The PDK used here is ASAP7 with modified .lib files: the timing, capacitance and power values were changed, while the .lef, .gds and wire RC files are unchanged. All results below are for the modified .lib, and differ from what the original PDK gives.

<file path="config.mk">
export PLATFORM = asap7
export DESIGN_NAME = sbox_layer_seq_flat
export DESIGN_NICKNAME = d
export VERILOG_FILES = /design/src/rtl/sbox_layer_seq_pkg.sv /design/src/rtl/sbox_layer_seq_if.sv /design/src/rtl/sbox_layer_seq_sbox.sv /design/src/rtl/sbox_layer_seq.sv /design/src/flat_wrapper.sv
export SDC_FILE = /design/constraint.sdc
export NUM_CORES = 1
export LEC_CHECK = 0
export BC_NLDM_LIB_FILES = /design/modified/asap7sc7p5t_AO_RVT_FF_nldm_211120.lib /design/modified/asap7sc7p5t_INVBUF_RVT_FF_nldm_220122.lib /design/modified/asap7sc7p5t_OA_RVT_FF_nldm_211120.lib /design/modified/asap7sc7p5t_SIMPLE_RVT_FF_nldm_211120.lib /design/modified/asap7sc7p5t_SEQ_RVT_FF_nldm_220123.lib
export BUFFER_PORTS_ARGS = -buffer_cell BUFx2_ASAP7_75t_R
export CORE_MARGIN = 1.5
export CORE_UTILIZATION = 42
export CORNER = BC
export CTS_BUF_LIST = BUFx4_ASAP7_75t_R BUFx8_ASAP7_75t_R BUFx16f_ASAP7_75t_R
export DETAILED_ROUTE_END_ITERATION = 10
export PLACE_DENSITY = 0.68
export SYNTH_ARGS = -nofsm -noshare
export SYNTH_HDL_FRONTEND = slang
export SYNTH_SLANG_ARGS = --single-unit
export TNS_END_PERCENT = 1
</file>
<file path="constraint.sdc">
# times in ps, capacitances in fF
create_clock -name clk -period 270 [get_ports clk]
set_input_delay 0 -clock clk [delete_from_list [all_inputs] [get_ports clk]]
set_output_delay 0 -clock clk [all_outputs]
set_load 3 [all_outputs]
</file>
<file path="src/rtl/sbox_layer_seq_pkg.sv">
// Shared PHOTON SubCells definitions: cell width, 4-bit S-box tables,
// FSM state type and the pass-count helper.
package photon_pkg;

  localparam int CELL_W = 4;

  // Nibble i of each table holds S(i) (entry 0 in bits [3:0]).
  localparam logic [63:0] SBOX_FWD = 64'h2174_8FE3_DA09_B65C;
  localparam logic [63:0] SBOX_INV = 64'hA970_364B_D21C_8FE5;

  typedef enum logic [1:0] {
    IDLE = 2'd0,
    RUN  = 2'd1,
    DONE = 2'd2
  } fsm_e;

  function automatic int ceil_div(input int a, input int b);
    return (a + b - 1) / b;
  endfunction

endpackage

</file>
<file path="src/rtl/sbox_layer_seq_if.sv">
// Valid/ready bus carrying a full PHOTON state into and out of the SubCells layer.
interface sbox_layer_seq_if #(
  parameter int NCELLS = 25
);
  localparam int SW = photon_pkg::CELL_W * NCELLS;

  logic          in_valid;
  logic          in_ready;
  logic          in_inv;
  logic [SW-1:0] in_state;
  logic          out_valid;
  logic          out_ready;
  logic [SW-1:0] out_state;

  modport master (
    output in_valid, in_inv, in_state, out_ready,
    input  in_ready, out_valid, out_state
  );

  modport slave (
    input  in_valid, in_inv, in_state, out_ready,
    output in_ready, out_valid, out_state
  );

endinterface

</file>
<file path="src/rtl/sbox_layer_seq_sbox.sv">
// Single 4-bit PHOTON/PRESENT S-box with a forward/inverse select.
module sbox4_dual
  import photon_pkg::*;
(
  input  logic              inv_i,
  input  logic [CELL_W-1:0] x_i,
  output logic [CELL_W-1:0] y_o
);

  logic [5:0] base;

  assign base = {x_i, 2'b00};
  assign y_o  = inv_i ? SBOX_INV[base +: CELL_W] : SBOX_FWD[base +: CELL_W];

endmodule

</file>
<file path="src/rtl/sbox_layer_seq.sv">
// Iterative SubCells layer: substitutes LANES cells of the held state per clock
// until all NCELLS cells are done, then presents the result until taken.
module sbox_layer_seq
  import photon_pkg::*;
#(
  parameter int NCELLS = 25,
  parameter int LANES  = 5
) (
  input  logic           clk,
  input  logic           rst_n,
  sbox_layer_seq_if.slave bus
);

  localparam int SW = CELL_W * NCELLS;
  localparam int P  = ceil_div(NCELLS, LANES);
  localparam int CW = (P > 1) ? $clog2(P) : 1;
  localparam int NP = P * LANES;
  localparam int IW = (NP > 1) ? $clog2(NP) : 1;

  fsm_e          fsm_q, fsm_d;
  logic [CW-1:0] cnt_q, cnt_d;
  logic [SW-1:0] state_q, state_d;
  logic          inv_q, inv_d;

  logic [CELL_W-1:0] cell_pad [NP];
  logic [CELL_W-1:0] lane_in  [LANES];
  logic [CELL_W-1:0] lane_out [LANES];
  logic [SW-1:0]     run_next;

  // Pad the cell array to a whole number of passes so the lane window never
  // leaves the array; padding lanes compute on zero and are never written back.
  for (genvar gi = 0; gi < NP; gi++) begin : g_pad
    if (gi < NCELLS) begin : g_cell
      assign cell_pad[gi] = state_q[gi*CELL_W +: CELL_W];
    end else begin : g_zero
      assign cell_pad[gi] = '0;
    end
  end

  for (genvar gi = 0; gi < LANES; gi++) begin : g_lane
    logic [IW-1:0] idx;
    assign idx = IW'(32'(cnt_q) * LANES + gi);
    assign lane_in[gi] = cell_pad[idx];
    sbox4_dual u_sbox (
      .inv_i (inv_q),
      .x_i   (lane_in[gi]),
      .y_o   (lane_out[gi])
    );
  end

  // Each cell has a fixed pass and lane; it updates only in its own pass.
  for (genvar gi = 0; gi < NCELLS; gi++) begin : g_wb
    localparam int PASS = gi / LANES;
    localparam int LANE = gi % LANES;
    assign run_next[gi*CELL_W +: CELL_W] = (cnt_q == CW'(PASS)) ? lane_out[LANE]
                                                               : state_q[gi*CELL_W +: CELL_W];
  end

  always_ff @(posedge clk or negedge rst_n) begin
    if (!rst_n) begin
      fsm_q   <= IDLE;
      cnt_q   <= '0;
      state_q <= '0;
      inv_q   <= 1'b0;
    end else begin
      fsm_q   <= fsm_d;
      cnt_q   <= cnt_d;
      state_q <= state_d;
      inv_q   <= inv_d;
    end
  end

  always_comb begin
    fsm_d   = fsm_q;
    cnt_d   = cnt_q;
    state_d = state_q;
    inv_d   = inv_q;
    case (fsm_q)
      IDLE: begin
        if (bus.in_valid) begin
          state_d = bus.in_state;
          inv_d   = bus.in_inv;
          cnt_d   = '0;
          fsm_d   = RUN;
        end
      end
      RUN: begin
        state_d = run_next;
        cnt_d   = cnt_q + 1'b1;
        if (cnt_q == CW'(P - 1)) fsm_d = DONE;
      end
      DONE: begin
        if (bus.out_ready) fsm_d = IDLE;
      end
      default: fsm_d = IDLE;
    endcase
  end

  assign bus.in_ready  = (fsm_q == IDLE);
  assign bus.out_valid = (fsm_q == DONE);
  // Partial RUN contents never reach the output.
  assign bus.out_state = (fsm_q == DONE) ? state_q : '0;

endmodule

</file>
<file path="src/flat_wrapper.sv">
// flat-port wrapper written by rule: the top's interface ports become plain ports
module sbox_layer_seq_flat import photon_pkg::*;
#(
  parameter int NCELLS = 25,
  parameter int LANES  = 5
)
  (clk, rst_n, bus_in_valid, bus_in_inv, bus_in_state, bus_out_ready, bus_in_ready, bus_out_valid, bus_out_state);
  sbox_layer_seq_if #(.NCELLS(NCELLS)) bus_i ();
  input  logic clk;
  input  logic rst_n;
  input wire logic [$bits(bus_i.in_valid)-1:0] bus_in_valid;
  input wire logic [$bits(bus_i.in_inv)-1:0] bus_in_inv;
  input wire logic [$bits(bus_i.in_state)-1:0] bus_in_state;
  input wire logic [$bits(bus_i.out_ready)-1:0] bus_out_ready;
  output wire logic [$bits(bus_i.in_ready)-1:0] bus_in_ready;
  output wire logic [$bits(bus_i.out_valid)-1:0] bus_out_valid;
  output wire logic [$bits(bus_i.out_state)-1:0] bus_out_state;
  assign bus_i.in_valid = bus_in_valid;
  assign bus_i.in_inv = bus_in_inv;
  assign bus_i.in_state = bus_in_state;
  assign bus_i.out_ready = bus_out_ready;
  assign bus_in_ready = bus_i.in_ready;
  assign bus_out_valid = bus_i.out_valid;
  assign bus_out_state = bus_i.out_state;
  sbox_layer_seq #(.NCELLS(NCELLS), .LANES(LANES)) u_core (.clk(clk), .rst_n(rst_n), .bus(bus_i));
endmodule
</file>
<file path="asap7_excerpts/config.mk">
# Some lines of asap7/config.mk
# A value set with ?= is a default, which the design's own settings replace.
export DONT_USE_CELLS          = *x1p*_ASAP7* *xp*_ASAP7*
export DONT_USE_CELLS          += SDF* ICG*
export PLACE_DENSITY ?= 0.60
export MIN_ROUTING_LAYER       ?= M2
export MIN_CLK_ROUTING_LAYER   ?= M4
export MAX_ROUTING_LAYER       ?= M7
</file>
<file path="asap7_excerpts/tech.lef">
# Some lines of asap7/lef/asap7_tech_1x_201209.lef
LAYER M2
  TYPE ROUTING ;
  DIRECTION HORIZONTAL ;
  WIDTH 0.018 ;
  PITCH 0.045 0.036 ;
END M2
LAYER M3
  TYPE ROUTING ;
  DIRECTION VERTICAL ;
  PITCH 0.036 ;
  WIDTH 0.018 ;
END M3
LAYER M4
  TYPE ROUTING ;
  DIRECTION HORIZONTAL ;
  PITCH 0.048 ;
  WIDTH 0.024 ;
END M4
LAYER M5
  TYPE ROUTING ;
  DIRECTION VERTICAL ;
  PITCH 0.048 ;
  WIDTH 0.024 ;
END M5
LAYER M6
  TYPE ROUTING ;
  DIRECTION HORIZONTAL ;
  PITCH 0.064 ;
  WIDTH 0.032 ;
END M6
LAYER M7
  TYPE ROUTING ;
  DIRECTION VERTICAL ;
  PITCH 0.064 ;
  WIDTH 0.032 ;
  TYPE ROUTING ;
  DIRECTION VERTICAL ;
END M7
# Some lines of asap7/lef/asap7sc7p5t_28_R_1x_220121a.lef
SITE asap7sc7p5t
  CLASS CORE ;
  SIZE 0.054 BY 0.270 ;
END asap7sc7p5t
</file>
<file path="asap7_excerpts/setRC.tcl">
# Some lines of asap7/setRC.tcl
# kohm/um and fF/um, for estimates until the routed wires are extracted.
set_layer_rc -layer M2 -resistance 4.62311E-02 -capacitance 1.84542E-01
set_layer_rc -layer M3 -resistance 3.63251E-02 -capacitance 1.53955E-01
set_layer_rc -layer M4 -resistance 2.03083E-02 -capacitance 1.89434E-01
set_layer_rc -layer M5 -resistance 1.93005E-02 -capacitance 1.71593E-01
set_layer_rc -layer M6 -resistance 1.18619E-02 -capacitance 1.76146E-01
set_layer_rc -layer M7 -resistance 1.25311E-02 -capacitance 1.47030E-01
set_wire_rc -signal -resistance 3.23151E-02 -capacitance 1.73323E-01
set_wire_rc -clock -resistance 5.13971E-02 -capacitance 1.44549E-01
</file>
<file path="asap7_excerpts/modified/cells.lib">
/* Modified .lib (not the original ASAP7 values) */
/* Excerpt of the modified library that the flow read. Cells: for some kinds of gate, the type with
   the most instances after synthesis of the first run. Some cells of the worst setup path after
   synthesis of the first run are included. Some of that path's arcs have their delay table, with
   only the index points near the path's slews and loads. The other tables are samples, cut to their
   first index points. Units and nominal conditions, the same in each file, are given once.
   Everything else is left out. */
/* /design/modified/asap7sc7p5t_AO_RVT_FF_nldm_211120.lib (modified) */
library (asap7sc7p5t_AO_RVT_FF_nldm_211120) {
  delay_model : table_lookup;
  capacitive_load_unit (1,ff);
  leakage_power_unit : "1pW";
  time_unit : "1ps";
  voltage_unit : "1V";
  nom_voltage : 0.77;
  lu_table_template (delay_template_7x7_x1) {
    variable_1 : input_net_transition;
    variable_2 : total_output_net_capacitance;
  }
  power_lut_template (power_template_7x7_x1) {
    variable_1 : input_transition_time;
    variable_2 : total_output_net_capacitance;
  }
  cell (AO21x1_ASAP7_75t_R) {
    area : 0.08748;
    pin (Y) {
      direction : output;
      function : "(A1 * A2) + (B)";
      max_capacitance : 46.08;
      timing () {
        related_pin : "A2";
        timing_sense : positive_unate;
        timing_type : combinational;
        cell_rise (delay_template_7x7_x1) {
          index_1 ("10, 20");
          index_2 ("0.72, 1.44");
          values ( \
            "13.0843, 15.2383", \
            "15.1461, 17.3528" \
          );
        }
      }
    }
    pin (A1) {
      direction : input;
      capacitance : 0.719209;
    }
    pin (A2) {
      direction : input;
      capacitance : 0.735641;
    }
    pin (B) {
      direction : input;
      capacitance : 0.735977;
    }
  }
  cell (AOI21x1_ASAP7_75t_R) {
    area : 0.11664;
    leakage_power () {
      value : 65.442;
    }
    pin (Y) {
      direction : output;
      function : "(!A1 * !B) + (!A2 * !B)";
      max_capacitance : 23.04;
      internal_power () {
        related_pin : "B";
        when : "(!A1 * !A2)";
        rise_power (power_template_7x7_x1) {
          index_1 ("5, 10, 20");
          index_2 ("0.36, 0.72");
          values ( \
            "0.266336, 0.270257", \
            "0.261854, 0.264029", \
            "0.265335, 0.266113" \
          );
        }
      }
    }
    pin (A1) {
      direction : input;
      capacitance : 1.43816;
    }
    pin (A2) {
      direction : input;
      capacitance : 1.26413;
    }
    pin (B) {
      direction : input;
      capacitance : 1.44028;
    }
  }
}
/* /design/modified/asap7sc7p5t_INVBUF_RVT_FF_nldm_220122.lib (modified) */
library (asap7sc7p5t_INVBUF_RVT_FF_nldm_211120) {
  lu_table_template (delay_template_7x7_x1) {
    variable_1 : input_net_transition;
    variable_2 : total_output_net_capacitance;
  }
  cell (BUFx12f_ASAP7_75t_R) {
    area : 0.26244;
    pin (Y) {
      direction : output;
      function : "A";
      max_capacitance : 368.64;
      timing () {
        related_pin : "A";
        timing_sense : positive_unate;
        timing_type : combinational;
        cell_fall (delay_template_7x7_x1) {
          index_1 ("5, 10");
          index_2 ("5.76, 11.52, 23.04");
          values ( \
            "7.9638, 9.09929, 10.9938", \
            "9.00562, 10.1419, 12.0508" \
          );
        }
      }
    }
    pin (A) {
      direction : input;
      capacitance : 2.62777;
    }
  }
  cell (BUFx2_ASAP7_75t_R) {
    area : 0.0729;
    leakage_power () {
      value : 44.3591;
    }
    pin (Y) {
      direction : output;
      function : "A";
      max_capacitance : 92.16;
    }
    pin (A) {
      direction : input;
      capacitance : 0.582812;
    }
  }
  cell (INVx1_ASAP7_75t_R) {
    area : 0.04374;
    leakage_power () {
      value : 14.3511;
    }
    pin (Y) {
      direction : output;
      function : "!A";
      max_capacitance : 46.08;
      timing () {
        related_pin : "A";
        timing_sense : negative_unate;
        timing_type : combinational;
        cell_rise (delay_template_7x7_x1) {
          index_1 ("5, 10");
          index_2 ("0.72, 1.44");
          values ( \
            "4.22141, 5.82654", \
            "5.42272, 7.19338" \
          );
        }
      }
    }
    pin (A) {
      direction : input;
      capacitance : 0.608507;
    }
  }
}
/* /design/modified/asap7sc7p5t_OA_RVT_FF_nldm_211120.lib (modified) */
library (asap7sc7p5t_OA_RVT_FF_nldm_211120) {
  lu_table_template (delay_template_7x7_x1) {
    variable_1 : input_net_transition;
    variable_2 : total_output_net_capacitance;
  }
  cell (OA211x2_ASAP7_75t_R) {
    area : 0.11664;
    pin (Y) {
      direction : output;
      function : "(A1 * B * C) + (A2 * B * C)";
      max_capacitance : 92.16;
      timing () {
        related_pin : "A2";
        timing_sense : positive_unate;
        timing_type : combinational;
        cell_fall (delay_template_7x7_x1) {
          index_1 ("5, 10, 20");
          index_2 ("1.44, 2.88");
          values ( \
            "14.9155, 16.7896", \
            "15.7835, 17.6502", \
            "17.8332, 19.7001" \
          );
        }
      }
    }
    pin (A1) {
      direction : input;
      capacitance : 0.546578;
    }
    pin (A2) {
      direction : input;
      capacitance : 0.576123;
    }
    pin (B) {
      direction : input;
      capacitance : 0.441387;
    }
    pin (C) {
      direction : input;
      capacitance : 0.451734;
    }
  }
  cell (OA21x2_ASAP7_75t_R) {
    area : 0.10206;
    leakage_power () {
      value : 95.8983;
    }
    pin (Y) {
      direction : output;
      function : "(A1 * B) + (A2 * B)";
      max_capacitance : 92.16;
    }
    pin (A1) {
      direction : input;
      capacitance : 0.624541;
    }
    pin (A2) {
      direction : input;
      capacitance : 0.654975;
    }
    pin (B) {
      direction : input;
      capacitance : 0.642684;
    }
  }
}
/* /design/modified/asap7sc7p5t_SIMPLE_RVT_FF_nldm_211120.lib (modified) */
library (asap7sc7p5t_SIMPLE_RVT_FF_nldm_250407) {
  lu_table_template (delay_template_7x7) {
    variable_1 : input_net_transition;
    variable_2 : total_output_net_capacitance;
  }
  power_lut_template (power_template_7x7) {
    variable_1 : input_transition_time;
    variable_2 : total_output_net_capacitance;
  }
  cell (AND3x1_ASAP7_75t_R) {
    area : 0.08748;
    cell_leakage_power : 30.9515;
    leakage_power () {
      value : 30.9515;
    }
    pin (Y) {
      direction : output;
      function : "(A * B * C)";
      max_capacitance : 46.08;
      internal_power () {
        related_pin : "C";
        rise_power (power_template_7x7) {
          index_1 ("5, 10, 20");
          index_2 ("0.72, 1.44, 2.88");
          values ( \
            "0.296942, 0.305006, 0.314737", \
            "0.288187, 0.296164, 0.305925", \
            "0.280063, 0.285281, 0.293977" \
          );
        }
      }
    }
    pin (A) {
      direction : input;
      capacitance : 0.659855;
    }
    pin (B) {
      direction : input;
      capacitance : 0.618571;
    }
    pin (C) {
      direction : input;
      capacitance : 0.651871;
    }
  }
  cell (AND3x4_ASAP7_75t_R) {
    area : 0.20412;
    pin (Y) {
      direction : output;
      function : "(A * B * C)";
      max_capacitance : 184.32;
      timing () {
        related_pin : "B";
        timing_sense : positive_unate;
        timing_type : combinational;
        cell_rise (delay_template_7x7) {
          index_1 ("20, 40");
          index_2 ("2.88, 5.76, 11.52");
          values ( \
            "22.5676, 25.3917, 30.0945", \
            "25.6884, 28.5698, 33.3577" \
          );
        }
      }
    }
    pin (A) {
      direction : input;
      capacitance : 1.09611;
    }
    pin (B) {
      direction : input;
      capacitance : 1.05112;
    }
    pin (C) {
      direction : input;
      capacitance : 1.08695;
    }
  }
  cell (MAJx2_ASAP7_75t_R) {
    area : 0.13122;
    cell_leakage_power : 64.8677;
    leakage_power () {
      value : 64.8677;
    }
    pin (Y) {
      direction : output;
      function : "(A * B) + (A * C) + (B * C)";
      max_capacitance : 92.16;
      timing () {
        related_pin : "A";
        timing_sense : positive_unate;
        timing_type : combinational;
        cell_rise (delay_template_7x7) {
          index_1 ("5, 10");
          index_2 ("1.44, 2.88");
          values ( \
            "15.9085, 18.3698", \
            "17.2911, 19.7486" \
          );
        }
      }
    }
    pin (A) {
      direction : input;
      capacitance : 0.679892;
    }
    pin (B) {
      direction : input;
      capacitance : 1.28822;
    }
    pin (C) {
      direction : input;
      capacitance : 1.10937;
    }
  }
  cell (NAND2x1_ASAP7_75t_R) {
    area : 0.08748;
    cell_leakage_power : 40.8928;
    leakage_power () {
      value : 40.8928;
    }
    pin (Y) {
      direction : output;
      function : "(!A) + (!B)";
      max_capacitance : 46.08;
      timing () {
        related_pin : "A";
        timing_sense : negative_unate;
        timing_type : combinational;
        cell_rise (delay_template_7x7) {
          index_1 ("5, 10, 20");
          index_2 ("0.72, 1.44, 2.88");
          values ( \
            "7.83249, 9.85477, 13.7858", \
            "9.48792, 11.5223, 15.4801", \
            "12.4172, 14.8378, 18.9516" \
          );
        }
      }
    }
    pin (A) {
      direction : input;
      capacitance : 1.0574;
    }
    pin (B) {
      direction : input;
      capacitance : 1.05894;
    }
  }
  cell (NOR2x1_ASAP7_75t_R) {
    area : 0.08748;
    cell_leakage_power : 26.1476;
    leakage_power () {
      value : 26.1476;
    }
    pin (Y) {
      direction : output;
      function : "(!A * !B)";
      max_capacitance : 46.08;
      timing () {
        related_pin : "A";
        timing_sense : negative_unate;
        timing_type : combinational;
        cell_rise (delay_template_7x7) {
          index_1 ("5, 10, 20");
          index_2 ("0.72, 1.44");
          values ( \
            "4.46188, 5.70414", \
            "5.26333, 6.54524", \
            "6.29585, 7.82425" \
          );
        }
      }
    }
    pin (A) {
      direction : input;
      capacitance : 1.04586;
    }
    pin (B) {
      direction : input;
      capacitance : 1.06002;
    }
  }
  cell (OR3x1_ASAP7_75t_R) {
    area : 0.08748;
    cell_leakage_power : 48.7805;
    leakage_power () {
      value : 48.7805;
    }
    pin (Y) {
      direction : output;
      function : "(A) + (B) + (C)";
      max_capacitance : 46.08;
      timing () {
        related_pin : "A";
        timing_sense : positive_unate;
        timing_type : combinational;
        cell_rise (delay_template_7x7) {
          index_1 ("5, 10");
          index_2 ("0.72, 1.44");
          values ( \
            "5.89146, 7.119", \
            "6.7214, 7.95049" \
          );
        }
      }
    }
    pin (A) {
      direction : input;
      capacitance : 0.666769;
    }
    pin (B) {
      direction : input;
      capacitance : 0.625451;
    }
    pin (C) {
      direction : input;
      capacitance : 0.659193;
    }
  }
  cell (TIEHIx1_ASAP7_75t_R) {
    area : 0.04374;
    cell_leakage_power : 0.743768;
    leakage_power () {
      value : 0.743768;
    }
    pin (H) {
      direction : output;
      function : "1";
    }
  }
  cell (XNOR2x2_ASAP7_75t_R) {
    area : 0.16038;
    cell_leakage_power : 71.0079;
    leakage_power () {
      value : 71.0079;
    }
    pin (Y) {
      direction : output;
      function : "(A * B) + (!A * !B)";
      max_capacitance : 92.16;
      timing () {
        related_pin : "A";
        timing_sense : non_unate;
        timing_type : combinational;
        cell_rise (delay_template_7x7) {
          index_1 ("5, 10, 20");
          index_2 ("1.44, 2.88, 5.76");
          values ( \
            "13.8927, 15.4118, 18.1392", \
            "14.6668, 16.1895, 18.9142", \
            "16.0216, 17.5425, 20.2742" \
          );
        }
      }
    }
    pin (A) {
      direction : input;
      capacitance : 1.09306;
    }
    pin (B) {
      direction : input;
      capacitance : 1.02448;
    }
  }
}
/* /design/modified/asap7sc7p5t_SEQ_RVT_FF_nldm_220123.lib (modified) */
library (asap7sc7p5t_SEQ_RVT_FF_nldm_220123) {
  lu_table_template (delay_template_7x7) {
    variable_1 : input_net_transition;
    variable_2 : total_output_net_capacitance;
  }
  power_lut_template (passive_power_template_7x1) {
    variable_1 : input_transition_time;
  }
  cell (DFFASRHQNx1_ASAP7_75t_R) {
    area : 0.37908;
    leakage_power () {
      value : 108.682;
    }
    pin (QN) {
      direction : output;
      function : "IQN";
      max_capacitance : 46.08;
      timing () {
        related_pin : "CLK";
        timing_sense : non_unate;
        timing_type : rising_edge;
        cell_fall (delay_template_7x7) {
          index_1 ("5, 10");
          index_2 ("0.72, 1.44");
          values ( \
            "33.2354, 36.801", \
            "34.6297, 38.1999" \
          );
        }
      }
    }
    pin (CLK) {
      direction : input;
      capacitance : 0.56353;
      internal_power () {
        when : "(!D * !RESETN * !SETN * !QN)";
        rise_power (passive_power_template_7x1) {
          index_1 ("5, 10");
          values ( \
            "0.22077, 0.217576" \
          );
        }
      }
    }
    pin (D) {
      direction : input;
      capacitance : 0.69824;
    }
    pin (RESETN) {
      direction : input;
      capacitance : 0.899258;
    }
    pin (SETN) {
      direction : input;
      capacitance : 1.3042;
    }
    ff (IQN,IQNN) {
      clear : "!SETN";
      clocked_on : "CLK";
      next_state : "!D";
      preset : "!RESETN";
    }
  }
}
</file>
Results with the modified .lib:
### Word-level counts from Yosys, hierarchy flattened

Index checks and enable logic that the tools add are counted.

* eq/ne operators: 13
* mux-type cells: 54
* bitwise gates (word level): 5
* order comparisons: 5
* shift-type cells: 10
* reduce and logical (&&, ||, !) cells: 11
* add/subtract/negate cells: 5
* multipliers: 1

Operator list (number)
* variable part select 64 x 7 -> 4 bit, first input constant: 10
* 2-to-1 mux 100 bit: 2
* one-hot mux 100 bit (2 select lines): 1
* 2-to-1 mux 4 bit: 40
* binary-select mux 4 bit (select 5 bit): 5
* greater-or-equal comparator 6 bit, second input constant: 5
* inverter 5 -> 6 bit: 5
* AND reduction 3 bit: 6
* adder 5 x 2 -> 5 bit, second input constant: 2
* inequality test 2 x 1 -> 1 bit, second input constant: 5
* == test 3 x 2 -> 1 bit, second input constant: 2
* 2-to-1 mux 2 bit: 3
* one-hot mux 2 bit (3 select lines): 1
* one-hot mux 3 bit (2 select lines): 1
* adder 5 x 1 -> 5 bit, second input constant: 1
* adder 5 x 3 -> 5 bit, second input constant: 1
* multiplier 3 x 3 -> 5 bit, second input constant: 1
* inequality test 2 bit, second input constant: 2
* AND reduction 2 bit: 2
* adder 3 x 1 -> 3 bit, second input constant: 1
* == test 3 x 1 -> 1 bit, second input constant: 1
* == test 3 bit, second input constant: 1
* logical NOT 3 bit: 1
* 2-to-1 mux 3 bit: 1
* other kinds (4): 4

* register bits after elaboration: 106
* input bits: 105
* logic and storage cells: 112
* output and inout bits: 102

### Longest topological paths before layout

Gate-level depths: netlist of the first run.

* depth after elaboration: 10
* depth in mapped cells: 14
* mapped depth without buffers: 9

### Modules after synthesis

From an unflattened synthesis of the first run, not the netlist that was laid out.

* cells, all modules: 1164
* area, all modules: 141.222 µm²

Modules (own cells, without submodules)
* sbox_layer_seq: area an instance 119.498 µm², cells an instance 964, sequential area each 40.182 µm², instances 1
* sbox4_dual: area an instance 4.345 µm², cells an instance 40, sequential area each 0.000 µm², instances 5

### Worst setup path before layout of the first run

No wires, ideal clock.

* path type: register -> register
* start: reg u_core.cnt_q[1]
* end: reg u_core.state_q[12]
* buffers on the path: 4
* arrival time: 216.1 ps
* path slack: 40.5 ps
* period minus slack after synthesis: 229.5 ps
* required time: 256.6 ps
* setup time: 13.4 ps
* stages on the path, launching flop included: 13
* path through: DFFASRHQNx1 -> BUFx6f -> BUFx12f -> BUFx12f -> BUFx6f -> OA211x2 -> AO21x1 -> OAI22x1 -> AND3x4 -> AO221x1 -> AO21x1 -> AO21x2 -> AO31x2

* longest elaborated chain between the ends: 10
* elaborated cells on any way between the ends: 14
* those cells by class: add/sub (1); mul (1); eq/ne (1); shift (2); mux (6); bitwise (1); reduce/logical (2)

Ends and longest elaborated chain
* start: declaration: RTL line sbox_layer_seq.sv:21 `logic [CW-1:0] cnt_q, cnt_d;`
* start signal: assignment: RTL line sbox_layer_seq.sv:67 `cnt_q <= cnt_d;`
* multiplier 3 x 3 -> 5 bit: RTL line sbox_layer_seq.sv:42 `assign idx = IW'(32'(cnt_q) * LANES + gi);`
* adder 5 x 2 -> 5 bit: RTL line sbox_layer_seq.sv:42
* inverter 5 -> 6 bit (implied by the code): RTL line sbox_layer_seq.sv:43 `assign lane_in[gi] = cell_pad[idx];`
* binary-select mux 4 bit (select 5 bit): RTL line sbox_layer_seq.sv:43
* 2-to-1 mux 4 bit (implied by the code) (2 in series): RTL line sbox_layer_seq.sv:43
* variable part select 64 x 7 -> 4 bit: RTL line sbox_layer_seq_sbox.sv:13 `assign y_o = inv_i ? SBOX_INV[base +: CELL_W] : SBOX_FWD[base +: CELL_W];`
* 2-to-1 mux 4 bit: RTL line sbox_layer_seq_sbox.sv:13
* 2-to-1 mux 4 bit: RTL line sbox_layer_seq.sv:55 `assign run_next[gi*CELL_W +: CELL_W] = (cnt_q == CW'(PASS)) ? lane_out[LANE]`
* one-hot mux 100 bit (2 select lines): RTL line sbox_layer_seq.sv:78 `case (fsm_q)`
* end signal: assignment: RTL line sbox_layer_seq.sv:68 `state_q <= state_d;`
* end: declaration: RTL line sbox_layer_seq.sv:22 `logic [SW-1:0] state_q, state_d;`

Parallel ways exist; a longest one is shown, timed or not. The select of a mux whose other input is x is not followed.
A chain may end at the register's enable or synchronous reset.

### Final worst setup path of the first run

* start: reg u_core.cnt_q[2]
* end: reg u_core.state_q[29]

Same word-level chain as after synthesis.

### The excerpt's cells in the synthesized netlist of the first run

Cells by type
* DFFASRHQNx1: number 106, area of all instances 40.182 µm²
* AND3x1: number 95, area of all instances 8.311 µm²
* NOR2x1: number 81, area of all instances 7.086 µm²
* BUFx2: number 79, area of all instances 5.759 µm²
* OA21x2: number 67, area of all instances 6.838 µm²
* AOI21x1: number 63, area of all instances 7.348 µm²
* AO21x1: number 63, area of all instances 5.511 µm²
* NAND2x1: number 60, area of all instances 5.249 µm²
* INVx1: number 56, area of all instances 2.449 µm²
* OR3x1: number 51, area of all instances 4.461 µm²
* OA211x2: number 43, area of all instances 5.016 µm²
* XNOR2x2: number 6, area of all instances 0.962 µm²
* BUFx12f: number 2, area of all instances 0.525 µm²
* AND3x4: number 1, area of all instances 0.204 µm²
* MAJx2: number 1, area of all instances 0.131 µm²
* TIEHIx1: number 1, area of all instances 0.044 µm²
* other types (36): number 339, area of all instances 42.355 µm²
* total: number 1114, area of all instances 142.432 µm²

### Worst setup path after synthesis of the first run, arc by arc

No wires, ideal clock.

* path type: register -> register
* clock arrival at the launching flip-flop: 0.0 ps

Arc by arc
* DFFASRHQNx1: timing arc CLK->QN, transitions rise->fall, input slew 0.0 ps, output load 1.34 fF, cell delay 34.9 ps
* BUFx6f: timing arc A->Y, transitions fall->fall, input slew 16.8 ps, output load 8.57 fF, cell delay 12.0 ps
* BUFx12f: timing arc A->Y, transitions fall->fall, input slew 7.1 ps, output load 11.80 fF, cell delay 9.6 ps
* BUFx12f: timing arc A->Y, transitions fall->fall, input slew 6.2 ps, output load 7.58 fF, cell delay 8.6 ps
* BUFx6f: timing arc A->Y, transitions fall->fall, input slew 4.8 ps, output load 6.17 fF, cell delay 8.7 ps
* OA211x2: timing arc A2->Y, transitions fall->fall, input slew 5.6 ps, output load 0.74 fF, cell delay 14.1 ps
* AO21x1: timing arc B->Y, transitions fall->fall, input slew 6.3 ps, output load 1.35 fF, cell delay 16.3 ps
* OAI22x1: timing arc A2->Y, transitions fall->rise, input slew 9.7 ps, output load 5.18 fF, cell delay 13.8 ps
* AND3x4: timing arc B->Y, transitions rise->rise, input slew 26.0 ps, output load 1.88 fF, cell delay 22.5 ps
* AO221x1: timing arc B2->Y, transitions rise->rise, input slew 8.7 ps, output load 2.04 fF, cell delay 20.8 ps
* AO21x1: timing arc A2->Y, transitions rise->rise, input slew 16.4 ps, output load 1.34 fF, cell delay 16.3 ps
* AO21x2: timing arc A1->Y, transitions rise->rise, input slew 10.9 ps, output load 5.59 fF, cell delay 21.6 ps
* AO31x2: timing arc A1->Y, transitions rise->rise, input slew 19.5 ps, output load 0.70 fF, cell delay 16.9 ps

* arrival time: 216.1 ps
* required time: 256.6 ps
* path slack: 40.5 ps

Results with the modified .lib:
==> flow_summary.toml, run 1 <==
[worst_setup_path]
worstSetupEndpointType = "flip-flop"
path_class = "reg2reg"
crit_chain = "BUFx6f > XNOR2x2 > AND2x2 > OR3x1 > AO32x1 > AO221x2 > AO221x1 > OA211x2 > AO31x2 > AOI22x1 > BUFx2"
crit_path_max_incr_delay_ps = 43
r2r_cells = 11
arrival_ps = 293
slowest_stage = "DFFASRHQNx1"
cp_max_fo = 25
crit_required_ps = 292
cp-start-kind = "flip-flop"

[synthesis]
syn_avg_cell_area_um2 = 0.128
yosysTopAreaCell = "DFFASRHQNx1"
synth_flop_cell = "DFFASRHQNx1"
yosysSeqAreaShare_pct = 28.2
netlist_area_um2 = 142
ys_ff_latch = 106
netlist_instances = 1114
synth_top_area_share_pct = 28.2
ys_warn_count = 1
ys_async_sr_fraction_pct = 100
ys_top_cells_by_area = "DFFASRHQNx1 (28%), AND3x1 (5.8%), AOI22x1 (5.4%)"
yosys.cell_types.count = 52

[floorplan]
rows = 67
start_util_pct = 42.9
die_h_um = 21.4
fp.coreArea_um2 = 332
die_w_um = 21.4
io-pin-count = 207
die_area_um2 = 459

[cts]
numCtsBuffers = 9
clock_path_buffers = 2
cts_max_level = 3
clockRootBuffer = "BUFx4"
clock-sinks = 106
cts_setup_buffers = 0
clk_pin_slew_worst_paths_ps = 18
tritoncts = "built"
clock_latency_ps = 36

[global_route]
grt_overflow = 0
grt_pass1_vias = 12900
grt_max_degree = 72
grt_pass1_wl_mm = 7.24
grt_usage_pct = 12.6

[detailed_routing]
ant_nets = 0
drt-initial-drc-count = 506
viasPerCell = 7.75
m3_length_mm = 2.54
wl_m2_mm = 1.63
post-route-drc-count = 0
wirelength_mm = 5.00
m4_length_um = 633
drt_pass1_iterations = 4
wl_per_cell_um = 2.66
vias = 14600

[hold_path]
min_path_type = "in2reg"
min_path_cells = 5

[place]
post-dp-hpwl_mm = 3.71
dp_slack_ps = 8.27
port_buffers = 206
routabilityCongestion = 0.626
placedCellCount = 1510

[final_layout]
final_util_pct = 57.5
fin_cells = 1880
nets = 1846
area_growth_pct = 34.1
most-common-layout-cells = "BUFx2 (560), DFFASRHQNx1 (106), TIEHIx1 (106)"
antenna_cells = 0
fillers = 1750
final_common_cell = "BUFx2"
drive_above_1_share_pct = 51.4

[timing]
slew_headroom_pct = 52.3
rsz0062_at_grt = "yes"
worst_clock_skew_ps = 5.16
tightest_slew_ps = 153
slew_violations = 0
setup_slack_ps = -0.803
setup_viol = 2
fmax_mhz = 3690
fin_crit_ps = 271
final-hold-violation-count = 0
period_share_pct = 100

[status]
violations = "negative setup slack"
outcome = "finished with violations"

[flow_run]
drv_cap = 0
==> logic make-up (layout without fill, tap and decap cells) <==
| kind of cell | after synthesis | in the layout | synth area share [%] |
|---|---|---|---|
| flops | 106 | 106 | 28.2 |
| compound gates | 393 | 393 | 34.3 |
| simple gates | 439 | 439 | 28.3 |
| other cells | 1 | 106 | 0.0307 |
| buf+inv | 166 | 693 | 8.10 |
| xor+xnor | 8 | 8 | 0.911 |
| fa+ha+maj | 1 | 1 | 0.0921 |
==> sequential cells by signal (all words and copies together) (netlist names) <==
register,cells
u_core.state_q,100
u_core.cnt_q,3
u_core.inv_q,1
u_core.fsm_q,2
==> synthesized netlist by cell type (4+ instances only) <==
master and number:
NOR2x1 81, BUFx3 19, AND2x2 65, OAI21x1 20, OR4x1 27, OR3x1 51
OA21x2 67, AO31x2 9, OR5x1 6, AO22x2 5, INVx1 56, AOI22x1 53
BUFx2 79, BUFx6f 5, OA22x2 5, NAND2x1 60, AND4x1 19, AOI21x1 63
AO22x1 4, AO221x1 21, AO32x1 7, OR2x2 18, DFFASRHQNx1 106, OA211x2 43
AND3x1 95, AO21x1 63, OA31x2 16, AND5x1 4, NAND2x2 4, XNOR2x2 6
OAI22x1 7
==> through the flow <==
| step | hold WS [ps] | cell area [µm²] | TNS [ps] |
|---|---|---|---|
| 4_1_cts | -16.7 | 187 | 0 |
| 3_5_place_dp | -3.68 | 163 | 0 |
| 5_1_grt | 0.971 | 191 | -31.2 |
| 6_report | 0.679 | 191 | -0.813 |
| 2_1_floorplan | -15.4 | 147 | 0 |
| 3_3_place_gp | -3.18 | 163 | 0 |
==> layout make-up <==
class	instances	area (µm²)	area share, %
Clock inverter	5	0.744	0.389
Inverter	59	2.64	1.38
Timing Repair Buffer	618	46.8	24.5
Tap cell	134	3.91	2.05
Clock buffer	11	1.12	0.588
Multi-Input combinational cell	841	90.9	47.6
Tie cell	106	4.64	2.43
Sequential cell	106	40.2	21.0
==> metal layers <==
metal / track usage [%] / vias up / part of all wire (%)
M7: 0 / - / 0
M6: 0 / 0 / 0
M5: 3.16 / 2 / 3.8
M4: 3.73 / 202 / 13
M3: 26.6 / 1289 / 51
M2: 27.5 / 7868 / 33
M1: - / 5207 / -
==> worst max-delay path, delay by kind of cell (launching register included) <==
kind                      cells  cell delay [ps]
xor gates and xnor gates      1               22
AOI/OAI and AO/OA             6              130
and+or+nand+nor               2               26
DFF                           1               43
buffers and inverters         2               24
==> path summary, 6_finish.rpt <==
check                                   start                  to  slack, ps
max                           u_core.cnt_q[2]  u_core.state_q[29]       -0.8
min in group asynchronous               rst_n  u_core.state_q[35]          6
max reg2reg                   u_core.cnt_q[2]  u_core.state_q[29]       -0.8
max in group asynchronous               rst_n  u_core.state_q[85]        204
min                           bus_in_state[0]   u_core.state_q[0]        0.7
min reg2reg                u_core.state_q[47]  u_core.state_q[47]         43
==> repair_timing <==
item                       in CTS  in global routing
resized for setup               0                  6
hold buffers                  307                 47
hold endpoints to repair      201                 21
setup endpoints to repair       0                 40
Power of run 1 is not shown: default switching activity piles up to over one toggle a cycle in this logic, so the estimate is an artifact.
==> run 2, diff against run 1 <==
--- a/config.mk
+++ b/config.mk
@@ -7,6 +7,7 @@
 export LEC_CHECK = 0
 export BC_NLDM_LIB_FILES = /design/modified/asap7sc7p5t_AO_RVT_FF_nldm_211120.lib /design/modified/asap7sc7p5t_INVBUF_RVT_FF_nldm_220122.lib /design/modified/asap7sc7p5t_OA_RVT_FF_nldm_211120.lib /design/modified/asap7sc7p5t_SIMPLE_RVT_FF_nldm_211120.lib /design/modified/asap7sc7p5t_SEQ_RVT_FF_nldm_220123.lib
 export BUFFER_PORTS_ARGS = -buffer_cell BUFx2_ASAP7_75t_R
+export CORE_ASPECT_RATIO = 0.9
 export CORE_MARGIN = 1.5
 export CORE_UTILIZATION = 42
 export CORNER = BC
Results with the modified .lib:
==> flow_summary.toml, run 2 (synthesis gave the netlist of run 1 again) <==
[timing]
tns_ps = 0
tightest_slew_ps = 166
setup_viol = 0
final-hold-violation-count = 0
worst_clock_skew_ps = 4.61
rsz0062_at_grt = "no"
slew_headroom_pct = 48.3
period_share_pct = 99.9
fin_crit_ps = 270
fmax_mhz = 3710
setup_slack_ps = 0.256
slew_violations = 0
hold_ws_ps = 1.06

[global_route]
grt_usage_pct = 12.7
grt_pass1_wl_mm = 7.31
grt_pass1_vias = 12800
grt_max_degree = 70
grt_overflow = 0

[worst_setup_path]
crit_required_ps = 293
path_class = "reg2reg"
worstSetupEndpointType = "flip-flop"
regToRegSetupSlack_ps = 0.3
arrival_ps = 292
cp_max_fo = 45
r2r_start = "u_core.cnt_q[0]"
worstSetupEndpoint = "u_core.state_q[4]"
startpoint = "u_core.cnt_q[0]"
cp-start-kind = "flip-flop"
r2r_cells = 13
r2r-end = "u_core.state_q[4]"

[final_layout]
top_regs = "u_core.state_q (100), u_core.cnt_q (3), u_core.fsm_q (2)"
fin_cells = 1894
most-common-layout-cells = "BUFx2 (567), DFFASRHQNx1 (106), TIEHIx1 (106)"
largest_register_ffs = 100
drive_above_1_share_pct = 51.8
final_common_cell = "BUFx2"
antenna_cells = 0
area_growth_pct = 35.5
top_register = "u_core.state_q"
nets = 1867

[cts]
clk_pin_slew_worst_paths_ps = 23
numCtsBuffers = 9
clock_path_buffers = 2
clockRootBuffer = "BUFx4"
clock-sinks = 106
cts_max_level = 3
clock_latency_ps = 36
tritoncts = "built"

[detailed_routing]
ant_nets = 0
drt_pass1_iterations = 5
viasPerCell = 7.75
wirelength_mm = 5.02
wl_per_cell_um = 2.65
vias = 14700
drt-initial-drc-count = 347
post-route-drc-count = 0

[floorplan]
die_area_um2 = 459
die_h_um = 20.5
start_util_pct = 42.5
fp.coreArea_um2 = 335
rows = 64
die_w_um = 22.4
io-pin-count = 207

[place]
routabilityCongestion = 0.653
post-dp-hpwl_mm = 3.77
dp_slack_ps = 14.3
placedCellCount = 1511
port_buffers = 206

[flow_run]
drv_cap = 0

[status]
outcome = "completed"

[hold_path]
min_path_type = "in2async"
-- run 2: how the worst min path moves through the flow --
stage / from / endpoint / slack, ps
final: rst_n / u_core.state_q[51] / 1
after global routing: bus_in_state[60] / u_core.state_q[60] / 0.7
after CTS: bus_in_valid / u_core.cnt_q[2] / -16
after detailed placement: bus_in_inv / u_core.inv_q / 12
after global placement: bus_in_inv / u_core.inv_q / 12
after floorplan: rst_n / u_core.cnt_q[0] / -15
-- run 2: what timing repair did --
item | CTS | global route
endpoints found under the setup margin | 0 | 22
hold buffers | 306 | 54
endpoints found under the hold margin | 150 | 23
setup buffers | 0 | 7
gates resized for setup | 0 | 10
-- run 2: final cells by class --
type / count / area, µm²
well taps: 128 / 3.73
clock buffers: 9 / 0.919
multi-input cells: 841 / 91.1
repair buffers: 639 / 48.9
fillers: 1729 / 142
tie cells: 106 / 4.64
inverters: 59 / 2.65
clock inverters: 6 / 0.889
flip-flops and latches: 106 / 40.2
-- run 2: stage by stage --
step / util [%] / area (µm²)
4_1_cts: 56.1 / 188
6_report: 57.6 / 193
5_1_grt: 57.6 / 193
3_3_place_gp: 48.9 / 164
2_1_floorplan: - / 147
3_5_place_dp: 48.9 / 164
-- run 2: critical path: stages (launching register included) --
cell and delay, ps:
DFFASRHQNx1 46, BUFx6f 12, INVx2 7, BUFx10 14
AND3x1 16, AO221x1 25, AO21x2 27, AND3x1 16
OA211x2 16, OR3x1 12, AO21x1 14, BUFx3 12
AOI22x1 11, BUFx2 11
-- run 2: per-layer routing --
metal	wire (µm)	track usage, %
M2	1620	28.5
M3	2510	26.8
M4	699	3.69
M5	190	2.50
M6	0	0
M7	0	0
Power of run 2 is left out for the same reason.
==> run 3, diff against run 2 <==
--- a/config.mk
+++ b/config.mk
@@ -9,11 +9,11 @@
 export BUFFER_PORTS_ARGS = -buffer_cell BUFx2_ASAP7_75t_R
 export CORE_ASPECT_RATIO = 0.9
 export CORE_MARGIN = 1.5
-export CORE_UTILIZATION = 42
+export CORE_UTILIZATION = 57
 export CORNER = BC
 export CTS_BUF_LIST = BUFx4_ASAP7_75t_R BUFx8_ASAP7_75t_R BUFx16f_ASAP7_75t_R
 export DETAILED_ROUTE_END_ITERATION = 10
-export PLACE_DENSITY = 0.68
+export PLACE_DENSITY = 0.87
 export SYNTH_ARGS = -nofsm -noshare
 export SYNTH_HDL_FRONTEND = slang
 export SYNTH_SLANG_ARGS = --single-unit
Results with the modified .lib:
==> flow_summary.toml, run 3 (synthesis gave the netlist of run 1 again) <==
[worst_setup_path]
cp-start-kind = "flip-flop"
path_class = "reg2reg"
cp_max_fo = 26
path_common_cell = "AND2x2"
r2r_start = "u_core.cnt_q[1]"
regToRegSetupSlack_ps = -6
crit_required_ps = 293
arrival_ps = 299
r2r_cells = 12
crit_path_max_incr_delay_ps = 44
slowest_stage = "DFFASRHQNx1"
r2r-end = "u_core.state_q[69]"
worstSetupEndpointType = "flip-flop"
crit_chain = "BUFx10 > BUFx6f > AND2x2 > AO21x1 > AND2x2 > OR3x1 > AND2x4 > AO221x1 > OA211x2 > AO31x2 > AOI22x1 > BUFx2"

[timing]
fin_crit_ps = 276
slew_headroom_pct = 57.5
worst_clock_skew_ps = 5.95
tightest_slew_ps = 136
period_share_pct = 102
rsz0062_at_grt = "yes"
fmax_mhz = 3620
hold_ws_ps = -2.73
final-hold-violation-count = 12
setup_viol = 19
setup_slack_ps = -5.89
slew_violations = 0

[place]
routabilityCongestion = 0.668
port_buffers = 206
post-dp-hpwl_mm = 3.41

[floorplan]
die_area_um2 = 354
fp.coreArea_um2 = 247
io-pin-count = 207
die_w_um = 19.7
rows = 55
start_util_pct = 57.7
die_h_um = 18.0

[final_layout]
final_common_cell = "BUFx2"
nets = 1852
most-common-layout-cells = "BUFx2 (560), DFFASRHQNx1 (106), TIEHIx1 (106)"
area_growth_pct = 34.1
top_regs = "u_core.state_q (100), u_core.cnt_q (3), u_core.fsm_q (2)"
top_register = "u_core.state_q"
antenna_cells = 0
drive_above_1_share_pct = 51.4
largest_register_ffs = 100
final_util_pct = 77.4

[detailed_routing]
viasPerCell = 8.44
ant_nets = 0
wl_per_cell_um = 2.98
vias = 15700
post-route-drc-count = 0
wirelength_mm = 5.54
drt_pass1_iterations = 4
drt-initial-drc-count = 605

[cts]
clockRootBuffer = "BUFx4"
cts_max_level = 3
numCtsBuffers = 9
clock_path_buffers = 2
clock-sinks = 106
tritoncts = "built"
clk_pin_slew_worst_paths_ps = 22
clock_latency_ps = 38

[global_route]
grt_pass1_vias = 13500
grt_max_degree = 73
grt_overflow = 0
grt_pass1_wl_mm = 7.61
grt_usage_pct = 17.1

[hold_path]
min_path_type = "in2async"

[flow_run]
drv_cap = 0

[status]
outcome = "finished with violations"
violations = "negative hold slack, negative setup slack"
run 3: cell type report:
class                           instances  area (µm²)
Clock buffer                            9       0.919
Clock inverter                          7        1.17
Fill cell                             928        55.9
Inverter                               59        2.64
Multi-Input combinational cell        841        90.9
Sequential cell                       106        40.2
Tap cell                              110        3.21
Tie cell                              106        4.64
Timing Repair Buffer                  624        47.5
run 3: worst max path at each step:
stage	from	end	slack [ps]	depth (start not counted)
floorplan	u_core.cnt_q[1]	u_core.state_q[12]	41	12
global placement	u_core.cnt_q[1]	u_core.state_q[32]	15	11
detailed placement	u_core.cnt_q[1]	u_core.state_q[12]	12	11
CTS	u_core.cnt_q[2]	u_core.state_q[69]	3	11
global route	u_core.cnt_q[2]	u_core.state_q[79]	-5	12
finish	u_core.cnt_q[1]	u_core.state_q[69]	-6	12
run 3: critical path, delay by kind of cell, from the launching register on:
kind	cells	cell delay [ps]
flops	1	44
buf+inv	3	37
simple gates	4	71
compound gates	5	92
run 3: repair_timing:
item	4_1_cts	5_1_grt
setup buffers	0	8
setup endpoints to repair	0	34
hold endpoints to repair	133	22
hold buffers	303	51
resized for setup	0	6
run 3: stage by stage:
step / setup TNS, ps / instances / setup WS, ps / instance area (µm²) / hold slack [ps]
finish: -55.8 / 1862 / -5.89 / 191 / -2.73
CTS: 0 / 1802 / 2.65 / 186 / -16.3
detailed placement: 0 / 1483 / 12.5 / 162 / 8.34
floorplan: 0 / 1219 / 40.5 / 147 / -15.4
global route: -36.6 / 1862 / -4.62 / 191 / -0.863
global placement: 0 / 1483 / 14.8 / 162 / 8.36
run 3: routing by layer:
layer | vias to the layer above | GRT usage [%] | wire [µm]
M7 | - | 0.177 | 12
M6 | 8 | 0 | 13
M5 | 26 | 6.04 | 417
M4 | 445 | 6.57 | 1040
M3 | 2278 | 36.7 | 2730
M2 | 7746 | 34.0 | 1330
M1 | 5220 | - | -
Power of run 3 is left out for the same reason.
